[src/rtl/instr_fetch_pkg.sv]
// rtl/instr_fetch_pkg.sv - shared types and constants for the instruction fetch stage
package instr_fetch_pkg;

  localparam logic [31:0] NOP_INST    = 32'h0000_0013;
  localparam int          FETCH_DEPTH = 2;

  typedef struct packed {
    logic [31:0] pc;
    logic [31:0] instr;
  } fetch_entry_t;

endpackage

[src/rtl/fetch_fifo.sv]
// rtl/fetch_fifo.sv - two-entry synchronous FIFO with flush
module fetch_fifo
  import instr_fetch_pkg::*;
#(
  parameter int W = 64
) (
  input  logic         clk,
  input  logic         rst,
  input  logic         push,
  input  logic         pop,
  input  logic         flush,
  input  logic [W-1:0] wdata,
  output logic [W-1:0] rdata,
  output logic         full,
  output logic         empty,
  output logic [1:0]   count
);

  logic [W-1:0] mem [FETCH_DEPTH];
  logic         wr_ptr;
  logic         rd_ptr;
  logic         do_push;
  logic         do_pop;

  // A pop frees the head slot, so a push is still accepted when full in the same cycle
  always_comb begin
    full    = (count == 2'(FETCH_DEPTH));
    empty   = (count == 2'd0);
    do_pop  = pop && !empty;
    do_push = push && (!full || do_pop);
    rdata   = mem[rd_ptr];
  end

  // Storage array; contents are only meaningful under count, so no reset needed
  always_ff @(posedge clk) begin
    if (do_push) begin
      mem[wr_ptr] <= wdata;
    end
  end

  // Pointer and occupancy bookkeeping; flush discards everything including a same-cycle push
  always_ff @(posedge clk) begin
    if (rst || flush) begin
      wr_ptr <= 1'b0;
      rd_ptr <= 1'b0;
      count  <= 2'd0;
    end else begin
      if (do_push) begin
        wr_ptr <= ~wr_ptr;
      end
      if (do_pop) begin
        rd_ptr <= ~rd_ptr;
      end
      case ({do_push, do_pop})
        2'b10:   count <= count + 2'd1;
        2'b01:   count <= count - 2'd1;
        default: count <= count;
      endcase
    end
  end

endmodule

[src/rtl/instr_fetch.sv]
// rtl/instr_fetch.sv - program counter, imem request/response handling and decode buffer
module instr_fetch
  import instr_fetch_pkg::*;
#(
  parameter logic [31:0] RESET_PC = 32'h0000_0000,
  parameter int          DEPTH    = 2
) (
  input  logic        clk,
  input  logic        rst,
  output logic        imem_req_valid,
  input  logic        imem_req_ready,
  output logic [31:0] imem_req_addr,
  input  logic        imem_rsp_valid,
  input  logic [31:0] imem_rsp_data,
  output logic        inst_valid,
  input  logic        inst_ready,
  output logic [31:0] instruction,
  output logic [31:0] inst_pc,
  input  logic        redirect_valid,
  input  logic [31:0] redirect_pc
);

  logic [31:0]  pc_q;
  logic [1:0]   drop_cnt;
  logic [1:0]   out_cnt;
  logic [1:0]   fifo_count;
  logic         tag_full;
  logic         tag_empty;
  logic [31:0]  tag_head;
  logic         fifo_full;
  logic         fifo_empty;
  logic [63:0]  fifo_rdata;
  fetch_entry_t head;
  fetch_entry_t push_entry;
  logic         rsp_fire;
  logic         pop_fire;
  logic         req_fire;
  logic         drop_now;
  logic         fifo_push;
  logic         fifo_pop;
  logic [2:0]   credit;

  // Handshake decode; the request is granted a slot when buffered plus live in-flight
  // words (after this cycle's pop) leave room, and the tag queue has space or frees one now
  always_comb begin
    rsp_fire       = imem_rsp_valid && !tag_empty;
    inst_valid     = !rst && !fifo_empty;
    pop_fire       = inst_valid && inst_ready;
    credit         = {1'b0, fifo_count} + {1'b0, out_cnt} - {1'b0, drop_cnt} - {2'b00, pop_fire};
    imem_req_valid = !rst && !redirect_valid && (credit < 3'(DEPTH)) && (!tag_full || rsp_fire);
    imem_req_addr  = pc_q;
    req_fire       = imem_req_valid && imem_req_ready;
    drop_now       = rsp_fire && (drop_cnt != 2'd0);
    fifo_pop       = pop_fire && !redirect_valid;
    fifo_push      = rsp_fire && !drop_now && !redirect_valid && (!fifo_full || fifo_pop);
    push_entry     = '{pc: tag_head, instr: imem_rsp_data};
    head           = fetch_entry_t'(fifo_rdata);
  end

  // Decode-facing outputs show a NOP at the reset PC whenever nothing valid is buffered
  always_comb begin
    if (rst || fifo_empty) begin
      instruction = NOP_INST;
      inst_pc     = RESET_PC;
    end else begin
      instruction = head.instr;
      inst_pc     = head.pc;
    end
  end

  // Program counter: reset, redirect target (word aligned), or advance on accept
  always_ff @(posedge clk) begin
    if (rst) begin
      pc_q <= RESET_PC;
    end else if (redirect_valid) begin
      pc_q <= redirect_pc & ~32'h3;
    end else if (req_fire) begin
      pc_q <= pc_q + 32'd4;
    end
  end

  // Stale-response counter: a redirect marks every request still in flight as stale
  always_ff @(posedge clk) begin
    if (rst) begin
      drop_cnt <= 2'd0;
    end else if (redirect_valid) begin
      drop_cnt <= out_cnt - {1'b0, rsp_fire};
    end else if (drop_now) begin
      drop_cnt <= drop_cnt - 2'd1;
    end
  end

  // Address tags of issued requests; its occupancy is the outstanding-request count
  fetch_fifo #(.W(32)) u_tag_q (
    .clk   (clk),
    .rst   (rst),
    .push  (req_fire),
    .pop   (rsp_fire),
    .flush (1'b0),
    .wdata (pc_q),
    .rdata (tag_head),
    .full  (tag_full),
    .empty (tag_empty),
    .count (out_cnt)
  );

  // Fetched {pc, instr} entries awaiting decode
  fetch_fifo #(.W($bits(fetch_entry_t))) u_out_q (
    .clk   (clk),
    .rst   (rst),
    .push  (fifo_push),
    .pop   (fifo_pop),
    .flush (redirect_valid),
    .wdata (push_entry),
    .rdata (fifo_rdata),
    .full  (fifo_full),
    .empty (fifo_empty),
    .count (fifo_count)
  );

endmodule

[config.mk]
export PLATFORM = ihp-sg13g2
export DESIGN_NAME = instr_fetch
export DESIGN_NICKNAME = d
export VERILOG_FILES = /design/src/rtl/instr_fetch_pkg.sv /design/src/rtl/fetch_fifo.sv /design/src/rtl/instr_fetch.sv
export SDC_FILE = /design/constraint.sdc
export NUM_CORES = 1
export LEC_CHECK = 0
export BUFFER_PORTS_ARGS = -buffer_cell sg13g2_buf_2
export CORE_MARGIN = 20
export CORE_UTILIZATION = 40
export DETAILED_ROUTE_END_ITERATION = 10
export GPL_ROUTABILITY_DRIVEN = 0
export HOLD_SLACK_MARGIN = 0.15
export REMOVE_ABC_BUFFERS = 1
export SYNTH_ARGS = -nofsm -noshare
export SYNTH_HDL_FRONTEND = slang
export SYNTH_SLANG_ARGS = --single-unit
[constraint.sdc]
create_clock -name clk -period 2.2 [get_ports clk]
set_clock_uncertainty 0.2 [all_clocks]
set_input_delay 0.44 -clock clk [delete_from_list [all_inputs] [get_ports clk]]
set_output_delay 0.44 -clock clk [all_outputs]
set_load 0.1 [all_outputs]
# --- After elaboration in Yosys (flattened, before gate mapping) ---
# Memories as Yosys holds them, arrays and structs flattened. A register that Yosys moved wholly into a read port is not among the register bits.
# Index checks and enable logic that the tools add are counted.
word_totals:
  mem_bits_rw: 192
  out_inout_bits: 98
  input_bits: 70
  wordCells: 85
  memories: 2
  regBits: 42
mem_list:
  columns: ["memory", "depth", "width", "rd", "rd_clocked_by_memory_dff", "write_ports", "line", "rtl"]
  rows:
  - ["u_out_q.mem", 2, 64, 1, 1, 1, "fetch_fifo.sv:19", "logic [W-1:0] mem [FETCH_DEPTH];"]
  - ["u_tag_q.mem", 2, 32, 1, 1, 1, "fetch_fifo.sv:19", null]
op_classes:
  magnitude_cmp: 1
  add_sub_neg: 10
  n_eq_ne: 6
  bitwise: 4
  reduce_logical: 37
  mux: 16
op_table:
  columns: ["cell", "n"]
  rows:
  - ["two-way mux 32 bit", 4]
  - ["adder 32 x 3 -> 32 bit (second input constant)", 1]
  - ["logical AND 1 bit", 16]
  - ["nonzero test 2 bit", 5]
  - ["== test 2 bit (second input constant)", 4]
  - ["two-way mux 1 bit", 8]
  - ["one-hot mux 2 bit (2 select lines)", 2]
  - ["logical NOT 1 bit", 7]
  - ["logical OR 1 bit", 6]
  - ["subtractor 2 x 1 -> 2 bit (second input constant)", 3]
  - ["adder 2 x 1 -> 2 bit (second input constant)", 2]
  - ["== test 2 x 1 -> 1 bit (second input constant)", 2]
  - ["logical NOT 2 bit", 2]
  - ["two-way mux 2 bit", 2]
  - ["NOT 1 bit", 4]
  - ["adder 2 x 2 -> 3 bit", 1]
  - ["less-than comparator 3 x 2 -> 1 bit (second input constant)", 1]
  - ["subtractor 3 x 1 -> 3 bit", 1]
  - ["subtractor 3 x 2 -> 3 bit", 1]
  - ["OR reduction 2 bit", 1]
  - ["subtractor 2 x 1 -> 2 bit", 1]

# --- Depth between registers and ports, before layout ---
# Gate-level depths: netlist of run 1.
depth:
  word_depth: 12
  depth_mapped: 12
  depth_no_buf: 7

# --- Hierarchy ---
# From an unflattened synthesis of run 1, not the netlist that was laid out.
hier_totals:
  cells_unflattened: 1005
  hier_area_um2: 22019.1
modules_own_cells:
  columns: ["module", "n_inst", "cells_per_inst", "seq_area_each_um2", "area_each_um2"]
  rows:
  - ["fetch_fifo (u_out_q)", 1, 378, 6515.5, 10862.8]
  - ["fetch_fifo (u_tag_q)", 1, 206, 3380.2, 5753.5]
  - ["instr_fetch", 1, 421, 1567.6, 5402.8]

# --- Least setup slack after synthesis of run 1 ---
# No wires, ideal clock.
synth_timing:
  kind: "input to output"
  from: "input port inst_ready"
  to: "output port imem_req_valid"
  t_required_ns: 1.560
  path_slack_ns: -0.992
  arrival_ns: 2.552
  cell_stages: 8
  path_buffers: 3
  cell_sequence: "nor2b_2 a21oi_1 o21ai_1 buf_2 mux2_1 buf_2 buf_1 nor4_1"
synth_via:
  elab_chain_len: 5
synth_lines:
  columns: ["item", "line", "rtl"]
  rows:
  - ["from (decl)", "instr_fetch.sv:16", "input logic inst_ready,"]
  - ["logical AND 1 bit", "instr_fetch.sv:48", "pop_fire = inst_valid && inst_ready;"]
  - ["subtractor 3 x 1 -> 3 bit", "instr_fetch.sv:49", "credit = {1'b0, fifo_count} + {1'b0, out_cnt} - {1'b0, drop_cnt} - {2'b00, pop_fire};"]
  - ["less-than comparator 3 x 2 -> 1 bit", "instr_fetch.sv:50", "imem_req_valid = !rst && !redirect_valid && (credit < 3'(DEPTH)) && (!tag_full || rsp_fire);"]
  - ["logical AND 1 bit (2 in series)", "instr_fetch.sv:50", null]
  - ["to (decl)", "instr_fetch.sv:10", "output logic imem_req_valid,"]
# Every way passes these cells.

# --- Worst setup path after layout of run 1 ---
# Same ends and word-level chain as after synthesis.

==> results of run 1 <==
-- layer usage --
layer | GRT usage | vias up | part of all wire
Metal4 | 0.000681 | 0 | 0.025
Metal5 | 0 | - | 0
Metal1 | - | 5270 | -
Metal2 | 0.220 | 4466 | 0.56
Metal3 | 0.131 | 178 | 0.42
-- critical path, delay by kind of cell --
family / cells / cell delay, ns
AO/OA/AOI/OAI: 2 / 0.28
AND/OR/NAND/NOR: 2 / 0.31
buffers and inverters: 3 / 0.29
multiplexers: 1 / 0.22
-- final timing paths --
check                       end  slack (ns)  cells past startpoint
max              imem_req_valid        0.02                      8
min              u_tag_q.rd_ptr        0.15                      2
max reg2reg  u_out_q.mem[1][24]        0.14                      9
min reg2reg      u_tag_q.rd_ptr        0.15                      2
-- flip-flops by register name, indices dropped and copies added, names as in the netlist, named ones only --
| name | count |
|---|---|
| u_tag_q.mem | 60 |
| u_out_q.count | 2 |
| u_tag_q.count | 2 |
| u_tag_q.rd_ptr | 1 |
| u_out_q.wr_ptr | 1 |
| drop_cnt | 2 |
| u_tag_q.wr_ptr | 1 |
| u_out_q.rd_ptr | 1 |
| imem_req_addr | 30 |
| u_out_q.mem | 124 |
-- cell type report --
cell class | instances | area, um2
clock buffer | 42 | 1710
fill | 2281 | 17300
inverter | 16 | 87.1
multi-input combinational | 778 | 8340
sequential | 226 | 11100
tie | 230 | 1670
timing repair buffer | 561 | 9060
-- stage by stage --
stage | hold WS (ns) | utilization | instances
2_1_floorplan | 0.0632 | - | 1250
3_3_place_gp | 0.0717 | 0.531 | 1565
3_5_place_dp | 0.0773 | 0.531 | 1565
4_1_cts | 0.150 | 0.645 | 1848
5_1_grt | 0.157 | 0.648 | 1853
6_report | 0.152 | 0.648 | 1853
-- cell families after synthesis --
family                 Yosys count  share of synthesized area
AO/OA/AOI/OAI                  244                      0.113
flip-flops                     226                      0.547
AND/OR/NAND/NOR                380                      0.159
other                            2                   0.000718
buffers and inverters          118                     0.0462
XOR/XNOR                        21                     0.0151
multiplexers                   133                      0.119
-- what timing repair did --
item,CTS,global route
hold endpoints to repair,196,1
pin swaps,4,3
cloned,0,0
setup endpoints to repair,1,42
hold buffers,237,1
resized for setup,2,38
setup buffers,4,4
-- cell usage in the layout (no fill, tap or decap), types with 9 or more instances in the layout --
cell | netlist | layout
dlygate4sd3_1 | 0 | 238
tiehi | 1 | 226
dfrbpq_1 | 226 | 224
a21oi_1 | 152 | 152
mux2_1 | 133 | 133
buf_2 | 8 | 123
buf_1 | 85 | 121
nor2b_1 | 97 | 97
buf_16 | 0 | 97
nor2_1 | 121 | 91
o21ai_1 | 67 | 67
nand2_1 | 63 | 62
nor2_2 | 0 | 30
nand3_1 | 19 | 19
nor3_1 | 20 | 19
xnor2_1 | 17 | 17
inv_1 | 16 | 16
nor4_1 | 17 | 16
a22oi_1 | 16 | 16
buf_8 | 3 | 15
and2_1 | 10 | 10
nand2b_1 | 9 | 9
buf_4 | 6 | 9
-- power by group --
part	total, mW	switching [mW]	internal (mW)
clock	3.71	1.23	2.47
sequential	6.49	0.167	6.32
combinational	1.88	0.733	1.14
total	12.1	2.13	9.94
==> out/metrics.cfg, run 1 <==
[cts]
cts_htree_levels=3
clk_latency_ns=0.29
clock-root-buffer=buf_8
cts_buffers=38
cts_buffer_depth=3
clk_pin_slew_ns=0.02
cts_tree=done
cts.sinks=226

[place]
port_buffers=161
pre_cts_slack_ns=-0.0631
placed_area_um2=26100
hpwl_mm=32.1

[die]
start_util=0.411
ios=168
die_y_um=265
core_area_um2=49300
die_w_um=265
dieArea_um2=70200
rows=58
tap_cells=0

[critical_path]
crit_fanout=4
crit_path_end_kind=output port
path_class=in2out
crit_required_ns=1.56
critPathMaxStageDelay_ns=0.22
cpMaxStageDelayCell=mux2_1
reg2reg_from=u_tag_q.count[1]
worstSetupStartpoint=inst_ready
startpoint_type=input pin
arrival_ns=1.54
crit_top_cell=buf_2
path_cells=buf_2 -> nor2b_2 -> a21oi_1 -> o21ai_1 -> mux2_1 -> nor4_2 -> buf_2 -> buf_16

[routing]
routedWlPerCell_um=24.9
drc=0
wl_mm=46.2
antenna_left=0
first_pass_iters=5
wl_metal4_mm=1.14
via_per_inst=5.35
via_count=9914
wl_metal3_mm=19.4
drtIter0Drc=463
wirelength_metal2_mm=25.6

[power]
p_per_area_nw_per_um2=378
power_mw=12.1
vdd_ir_drop_max_mv=3.91
leakage_nw=1410

[sta]
setup_tns_ns=0
hold_viol=0
worst_slew_pin_slew_ns=0.301
relSlewSlack=0.880
drv_slew=0
max_freq_mhz=459
drv_fanout=0
min_period_ns=2.18
setup_ws_ns=0.0212
rsz0062_at_grt=yes
setup_violations=0
fin_crit_sh=0.990

[hold_path]
min_path_type=reg2reg
hp-start=u_tag_q.rd_ptr

[yosys]
yosysSeqAreaShare=0.547
yosys.cell_count.top_type=dfrbpq_1
synthTopCellsByCount=226 x dfrbpq_1, 152 x a21oi_1, 133 x mux2_1
synthTopCellsByArea=dfrbpq_1 55%, mux2_1 12%, a21oi_1 6.8%
ys.flop_type=dfrbpq_1
synth_top_area_frac=0.547
synth_cells=1124
yosysWarningCount=1
synth_top_area_cell=dfrbpq_1
ys_types=33
ys_ff_latch=226
syn_area_per_cell_um2=18.0
syn-cell-area_um2=20200

[final_layout]
design_area_um2=31900
drive_above_1_share=0.152
diodes=0
syn_to_final_growth_pct=57.9
nNetsFinal=1921

[outcome]
status=finished, final reports clean

[grt]
overflow=0
grt_pass1_vias=10433
antenna_found_initial=0
grt_max_degree=9
grt_pass1_wl_mm=71.0
globalRouteTotalUtil=0.0855

[run]
maxCapViolations=0

No activity file was read; power rests on OpenSTA's default activity.
==> inputs of run 2 (changes only) <==
==> constraint.sdc (replaced) <==
create_clock -name clk -period 2.6 [get_ports clk]
set_clock_uncertainty 0.2 [all_clocks]
set_input_delay 0.52 -clock clk [delete_from_list [all_inputs] [get_ports clk]]
set_output_delay 0.52 -clock clk [all_outputs]
set_load 0.1 [all_outputs]
==> run 2 against run 1 <==
  * Hold slack got worse by 0.0029 ns
  * Combinational power fell by 20%
  * Setup slack improved by 0.099 ns
  * First-iteration DRC count fell by 16%
  * Cell count fell by 4.4%
  * Wire length fell by 2.7%
==> out/metrics.cfg, run 2 (synthesis results as in run 1) <==
[outcome]
status=finished, final reports clean  ; unchanged

[routing]
drtIter0Drc=388  ; was 463
first_pass_iters=5  ; unchanged
routedWlPerCell_um=25.4  ; was 24.9 um
via_count=9502  ; was 9,914
wl_mm=44.9  ; was 46.2 mm
via_per_inst=5.37  ; was 5.35
antenna_left=0  ; unchanged
drc=0  ; unchanged

[die]
die_w_um=265  ; unchanged
die_y_um=265  ; unchanged
ios=168  ; unchanged
dieArea_um2=70200  ; unchanged
core_area_um2=49300  ; unchanged
tap_cells=0  ; unchanged
rows=58  ; unchanged
start_util=0.411  ; unchanged

[power]
leakage_nw=1460  ; was 1410 nW
p_per_area_nw_per_um2=332  ; was 378 nW/um2
vdd_ir_drop_max_mv=6.65  ; was 3.91 mV
power_mw=10.2  ; was 12.1 mW

[cts]
cts.sinks=226  ; unchanged
cts_buffers=38  ; unchanged
cts_tree=done  ; unchanged
clk_latency_ns=0.29  ; about the same
cts_htree_levels=3  ; unchanged
cts_buffer_depth=3  ; unchanged
clock-root-buffer=buf_8  ; unchanged
clk_pin_slew_ns=0.02  ; about the same

[final_layout]
multi_input_area_um2=8220  ; was 8340 um2
fillers=2410  ; was 2,281
syn_to_final_growth_pct=51.2  ; was 57.9%
layout_common_cells=226 x dfrbpq_1, 226 x tiehi, 187 x dlygate4sd3_1  ; was 238 x dlygate4sd3_1, 226 x tiehi, 224 x dfrbpq_1
largest_register_ffs=124  ; unchanged
layout.area.seq_um2=11100  ; about the same
nNetsFinal=1839  ; was 1,921
top_register=u_out_q.mem  ; unchanged
drive_above_1_share=0.126  ; was 0.152
fin_util=0.621  ; was 0.648
diodes=0  ; unchanged

[critical_path]
cpMaxStageDelayCell=mux2_1  ; unchanged
crit_required_ns=1.88  ; was 1.56 ns
startpoint_type=input pin  ; unchanged
crit_fanout=5  ; was 4
reg2reg_from=u_tag_q.count[0]  ; was u_tag_q.count[1]
arrival_ns=1.76  ; was 1.54 ns
critPathMaxStageDelay_ns=0.23  ; was 0.22 ns
crit_top_cell=buf_2  ; unchanged
crit_path_end_kind=output port  ; unchanged
path_class=in2out  ; unchanged
path_cells=buf_2 -> nor2b_2 -> a21oi_1 -> o21ai_1 -> buf_2 -> mux2_1 -> nor4_2 -> buf_1 -> buf_16  ; was buf_2 -> nor2b_2 -> a21oi_1 -> o21ai_1 -> mux2_1 -> nor4_2 -> buf_2 -> buf_16
worstSetupStartpoint=inst_ready  ; unchanged

[grt]
grt_pass1_vias=10060  ; was 10,433
grt_max_degree=9  ; unchanged
grt_pass1_wl_mm=69.5  ; was 71.0 mm
globalRouteTotalUtil=0.0842  ; was 0.0855
antenna_found_initial=0  ; unchanged
overflow=0  ; unchanged

[run]
maxCapViolations=0  ; unchanged

[sta]
min_period_ns=2.48
setup_violations=0  ; unchanged
drv_fanout=0  ; unchanged
worst_slew_pin_slew_ns=0.447  ; was 0.301 ns
fin_crit_sh=0.954
rsz0062_at_grt=no  ; was yes
max_freq_mhz=403
hold_viol=0  ; unchanged
drv_slew=0  ; unchanged
relSlewSlack=0.822  ; was 0.880

[place]
hpwl_mm=32.2  ; was 32.1 mm
port_buffers=161  ; unchanged

[hold_path]
hp-start=u_tag_q.mem[1][18]  ; was u_tag_q.rd_ptr
min_path_type=reg2reg  ; unchanged

[run 2: layout make-up]
class	instances	share of cell area
Sequential cell	226	0.362
Multi-Input combinational cell	778	0.269
Timing Repair Buffer	479	0.256
Clock buffer	42	0.0559
Tie cell	230	0.0546
Inverter	16	0.00285
[run 2: repair_timing]
action | CTS | global route
setup endpoints to repair | 0 | 1
hold buffers | 187 | 0
setup buffers | 0 | 3
endpoints found under the hold margin | 187 | 0
resized for setup | 0 | 1
[run 2: final timing paths]
| path | end | slack (ns) | depth (start not counted) |
|---|---|---|---|
| max | imem_req_valid | 0.12 | 9 |
| min | u_tag_q.mem[1][18] | 0.15 | 1 |
| max reg2reg | imem_req_addr[31] | 0.37 | 11 |
| min reg2reg | u_tag_q.mem[1][18] | 0.15 | 1 |
[run 2: layer usage]
metal,wire length [um],global-route usage
Metal2,24300,0.209
Metal4,1030,0.00210
Metal3,19500,0.134
Metal5,0,0
[run 2: power by group]
group	internal, mW	total, mW	switching [mW]
combinational	0.921	1.51	0.585
clock	2.09	3.15	1.06
sequential	5.35	5.49	0.141
[run 2: per-stage QoR]
stage / setup TNS [ns] / hold WS, ns / std cells / instance area (um2) / setup slack, ns
floorplan: -233.73 / 0.0632 / 1250 / 21000 / -2.13
global placement: 0 / 0.0714 / 1539 / 25800 / 0.0754
detailed placement: 0 / 0.0765 / 1539 / 25800 / 0.0422
CTS: 0 / 0.154 / 1768 / 30500 / 0.0367
global route: 0 / 0.167 / 1771 / 30600 / 0.0115
finish: 0 / 0.149 / 1771 / 30600 / 0.120
[run 2: critical path: cells and delay by family]
kind	cells	cell delay (ns)
compound gates	2	0.20
simple gates	2	0.35
mux	1	0.23
buf+inv	4	0.46
==> inputs of run 3 (changes only) <==
--- a/config.mk
+++ b/config.mk
@@ -6,8 +6,9 @@
 export NUM_CORES = 1
 export LEC_CHECK = 0
 export BUFFER_PORTS_ARGS = -buffer_cell sg13g2_buf_2
-export CORE_MARGIN = 20
+export CORE_MARGIN = 18
 export CORE_UTILIZATION = 40
+export CTS_BUF_LIST = sg13g2_buf_16
 export DETAILED_ROUTE_END_ITERATION = 10
 export GPL_ROUTABILITY_DRIVEN = 0
 export HOLD_SLACK_MARGIN = 0.15
==> run 3 against run 2 <==
  * Count of clock-buffer cells in the layout did not move
  * Sequential share of layout area fell by 0.28 points
  * Clock power rose by 9.5%
  * Wire length decreased by 1.3%
  * Final area up 0.79%
  * Critical endpoint unchanged
  * Via count rose by 0.75%
  * First-iteration DRC count shrank 5.4%
  * Fmax fell by 0.79%
  * Largest power group unchanged
  * Sequential cell count is the same
  * Sequential power barely moved
  * Total power increased by 3.0%
==> out/metrics.cfg, run 3 (synthesis results as in run 1) <==
[sta]
hold_viol=0  ; unchanged
rsz0062_at_grt=no  ; unchanged
drv_slew=0  ; unchanged
drv_fanout=0  ; unchanged
min_period_ns=2.50  ; was 2.48 ns
fin_crit_sh=0.962  ; was 0.954
relSlewSlack=0.860  ; was 0.822
max_freq_mhz=400  ; was 403 MHz
setup_violations=0  ; unchanged
worst_slew_pin_slew_ns=0.351  ; was 0.447 ns

[die]
core_area_um2=50100  ; was 49,300 um2
die_w_um=261  ; was 265 um
start_util=0.404  ; was 0.411
die_y_um=261  ; was 265 um
tap_cells=0  ; unchanged
rows=59  ; was 58
dieArea_um2=68100  ; was 70,200 um2
ios=168  ; unchanged

[cts]
cts.sinks=226  ; unchanged
cts_tree=done  ; unchanged
clock-root-buffer=buf_16  ; was buf_8
cts_htree_levels=3  ; unchanged
clk_pin_slew_ns=0.02  ; about the same
cts_resized=0  ; unchanged
clk_latency_ns=0.25  ; was 0.29 ns
cts_buffer_depth=3  ; unchanged
cts_buffers=38  ; unchanged

[place]
port_buffers=161  ; unchanged
placed_area_um2=25800  ; about the same
hpwl_mm=31.9  ; was 32.2 mm

[critical_path]
arrival_ns=1.78  ; was 1.76 ns
reg2reg_from=imem_req_addr[7]  ; was u_tag_q.count[0]
crit_required_ns=1.88  ; about the same
reg2reg_to=imem_req_addr[21]  ; was imem_req_addr[31]
crit_fanout=5  ; unchanged
startpoint_type=input pin  ; unchanged
worstRegToRegCells=9  ; was 11
critPathCapture=imem_req_valid  ; unchanged
reg2reg_slack_ns=0.51  ; was 0.37 ns
worstSetupStartpoint=inst_ready  ; unchanged
crit_path_end_kind=output port  ; unchanged
path_class=in2out  ; unchanged

[final_layout]
multi_input_area_um2=8210  ; was 8220 um2
drive_above_1_share=0.126  ; about the same
fillers=2488  ; was 2,410
syn_to_final_growth_pct=52.4  ; was 51.2%
top_register=u_out_q.mem  ; unchanged
fin_util=0.615  ; was 0.621
nNetsFinal=1842  ; was 1,839
layout_common_cells=226 x dfrbpq_1, 226 x tiehi, 189 x dlygate4sd3_1  ; was 226 x dfrbpq_1, 226 x tiehi, 187 x dlygate4sd3_1
largest_register_ffs=124  ; unchanged
design_area_um2=30800  ; was 30,600 um2
diodes=0  ; unchanged
layout.area.seq_um2=11100  ; unchanged

[routing]
wl_mm=44.3  ; was 44.9 mm
drtIter0Drc=367  ; was 388
routedWlPerCell_um=25.0  ; was 25.4 um
antenna_left=0  ; unchanged
first_pass_iters=4  ; was 5
drc=0  ; unchanged
via_count=9573  ; was 9,502
via_per_inst=5.40  ; was 5.37

[grt]
use_metal2=0.219  ; was 0.209
top_usage_layer=Metal2  ; unchanged
grt_pass1_wl_mm=70.2  ; was 69.5 mm
antenna_found_initial=0  ; unchanged
metal3_usage=0.133  ; was 0.134
globalRouteTotalUtil=0.0863  ; was 0.0842
overflow=0  ; unchanged
grt_pass1_vias=10180  ; was 10,060
grt_max_degree=9  ; unchanged
grtUsagemetal4=0.00222  ; was 0.00210

[run]
maxCapViolations=0  ; unchanged

[hold_path]
min_path_type=reg2reg  ; unchanged

[power]
power_mw=10.5  ; was 10.2 mW
leakage_nw=1500  ; was 1460 nW
p_per_area_nw_per_um2=339  ; was 332 nW/um2
vdd_ir_drop_max_mv=5.86  ; was 6.65 mV

[outcome]
status=finished, final reports clean  ; unchanged

-- run 3: cell count changes in the layout (fill, tap and decap cells not counted), sizes merged --
cell | previous run | this run
buf | 334 | 335
dlygate4sd3 | 187 | 189
-- run 3: cell type report --
| cell class | instances | area share |
|---|---|---|
| clock buffer | 42 | 0.0618 |
| multi-input combinational | 778 | 0.266 |
| tie | 230 | 0.0542 |
| timing repair buffer | 482 | 0.256 |
| inverter | 16 | 0.00283 |
| sequential | 226 | 0.359 |
-- run 3: how the worst min path moves through the flow --
stage,from,end,depth (start not counted)
floorplan,u_out_q.mem[1][34],u_out_q.mem[1][34],2
global placement,u_out_q.mem[1][63],u_out_q.mem[1][63],2
detailed placement,u_out_q.mem[1][63],u_out_q.mem[1][63],2
CTS,u_out_q.rd_ptr,u_out_q.rd_ptr,2
global route,imem_req_addr[21],u_tag_q.mem[0][21],1
finish,u_out_q.rd_ptr,u_out_q.rd_ptr,2
-- run 3: repair_timing --
item	CTS	global route
setup endpoints to repair	0	1
setup buffers	0	2
endpoints found under the hold margin	188	0
hold buffers	189	0
-- run 3: power breakdown --
part	total [mW]	switching [mW]	internal, mW
Sequential	5.49	0.144	5.35
Combinational	1.51	0.585	0.926
Clock	3.45	1.10	2.35
-- run 3: metrics by stage --
step | hold slack (ns) | worst slack (ns) | TNS, ns | cells
2_1_floorplan | 0.0632 | -2.13 | -233.73 | 1250
3_3_place_gp | 0.0722 | 0.144 | 0 | 1541
3_5_place_dp | 0.0764 | 0.105 | 0 | 1541
4_1_cts | 0.155 | 0.107 | 0 | 1772
5_1_grt | 0.192 | 0.0128 | 0 | 1774
6_report | 0.158 | 0.0999 | 0 | 1774
-- run 3: critical path: stages --
cell,delay [ns]
buf_2,0.07
nor2b_2,0.16
a21oi_1,0.10
o21ai_1,0.20
mux2_1,0.24
nor4_1,0.16
buf_1,0.19
buf_16,0.13
-- run 3: metal layers --
layer / share of wire / vias to the layer above / wire length, um
Metal1: - / 5115 / -
Metal2: 0.55 / 4330 / 24400
Metal3: 0.43 / 128 / 19100
Metal4: 0.018 / 0 / 786
Metal5: 0 / - / 0
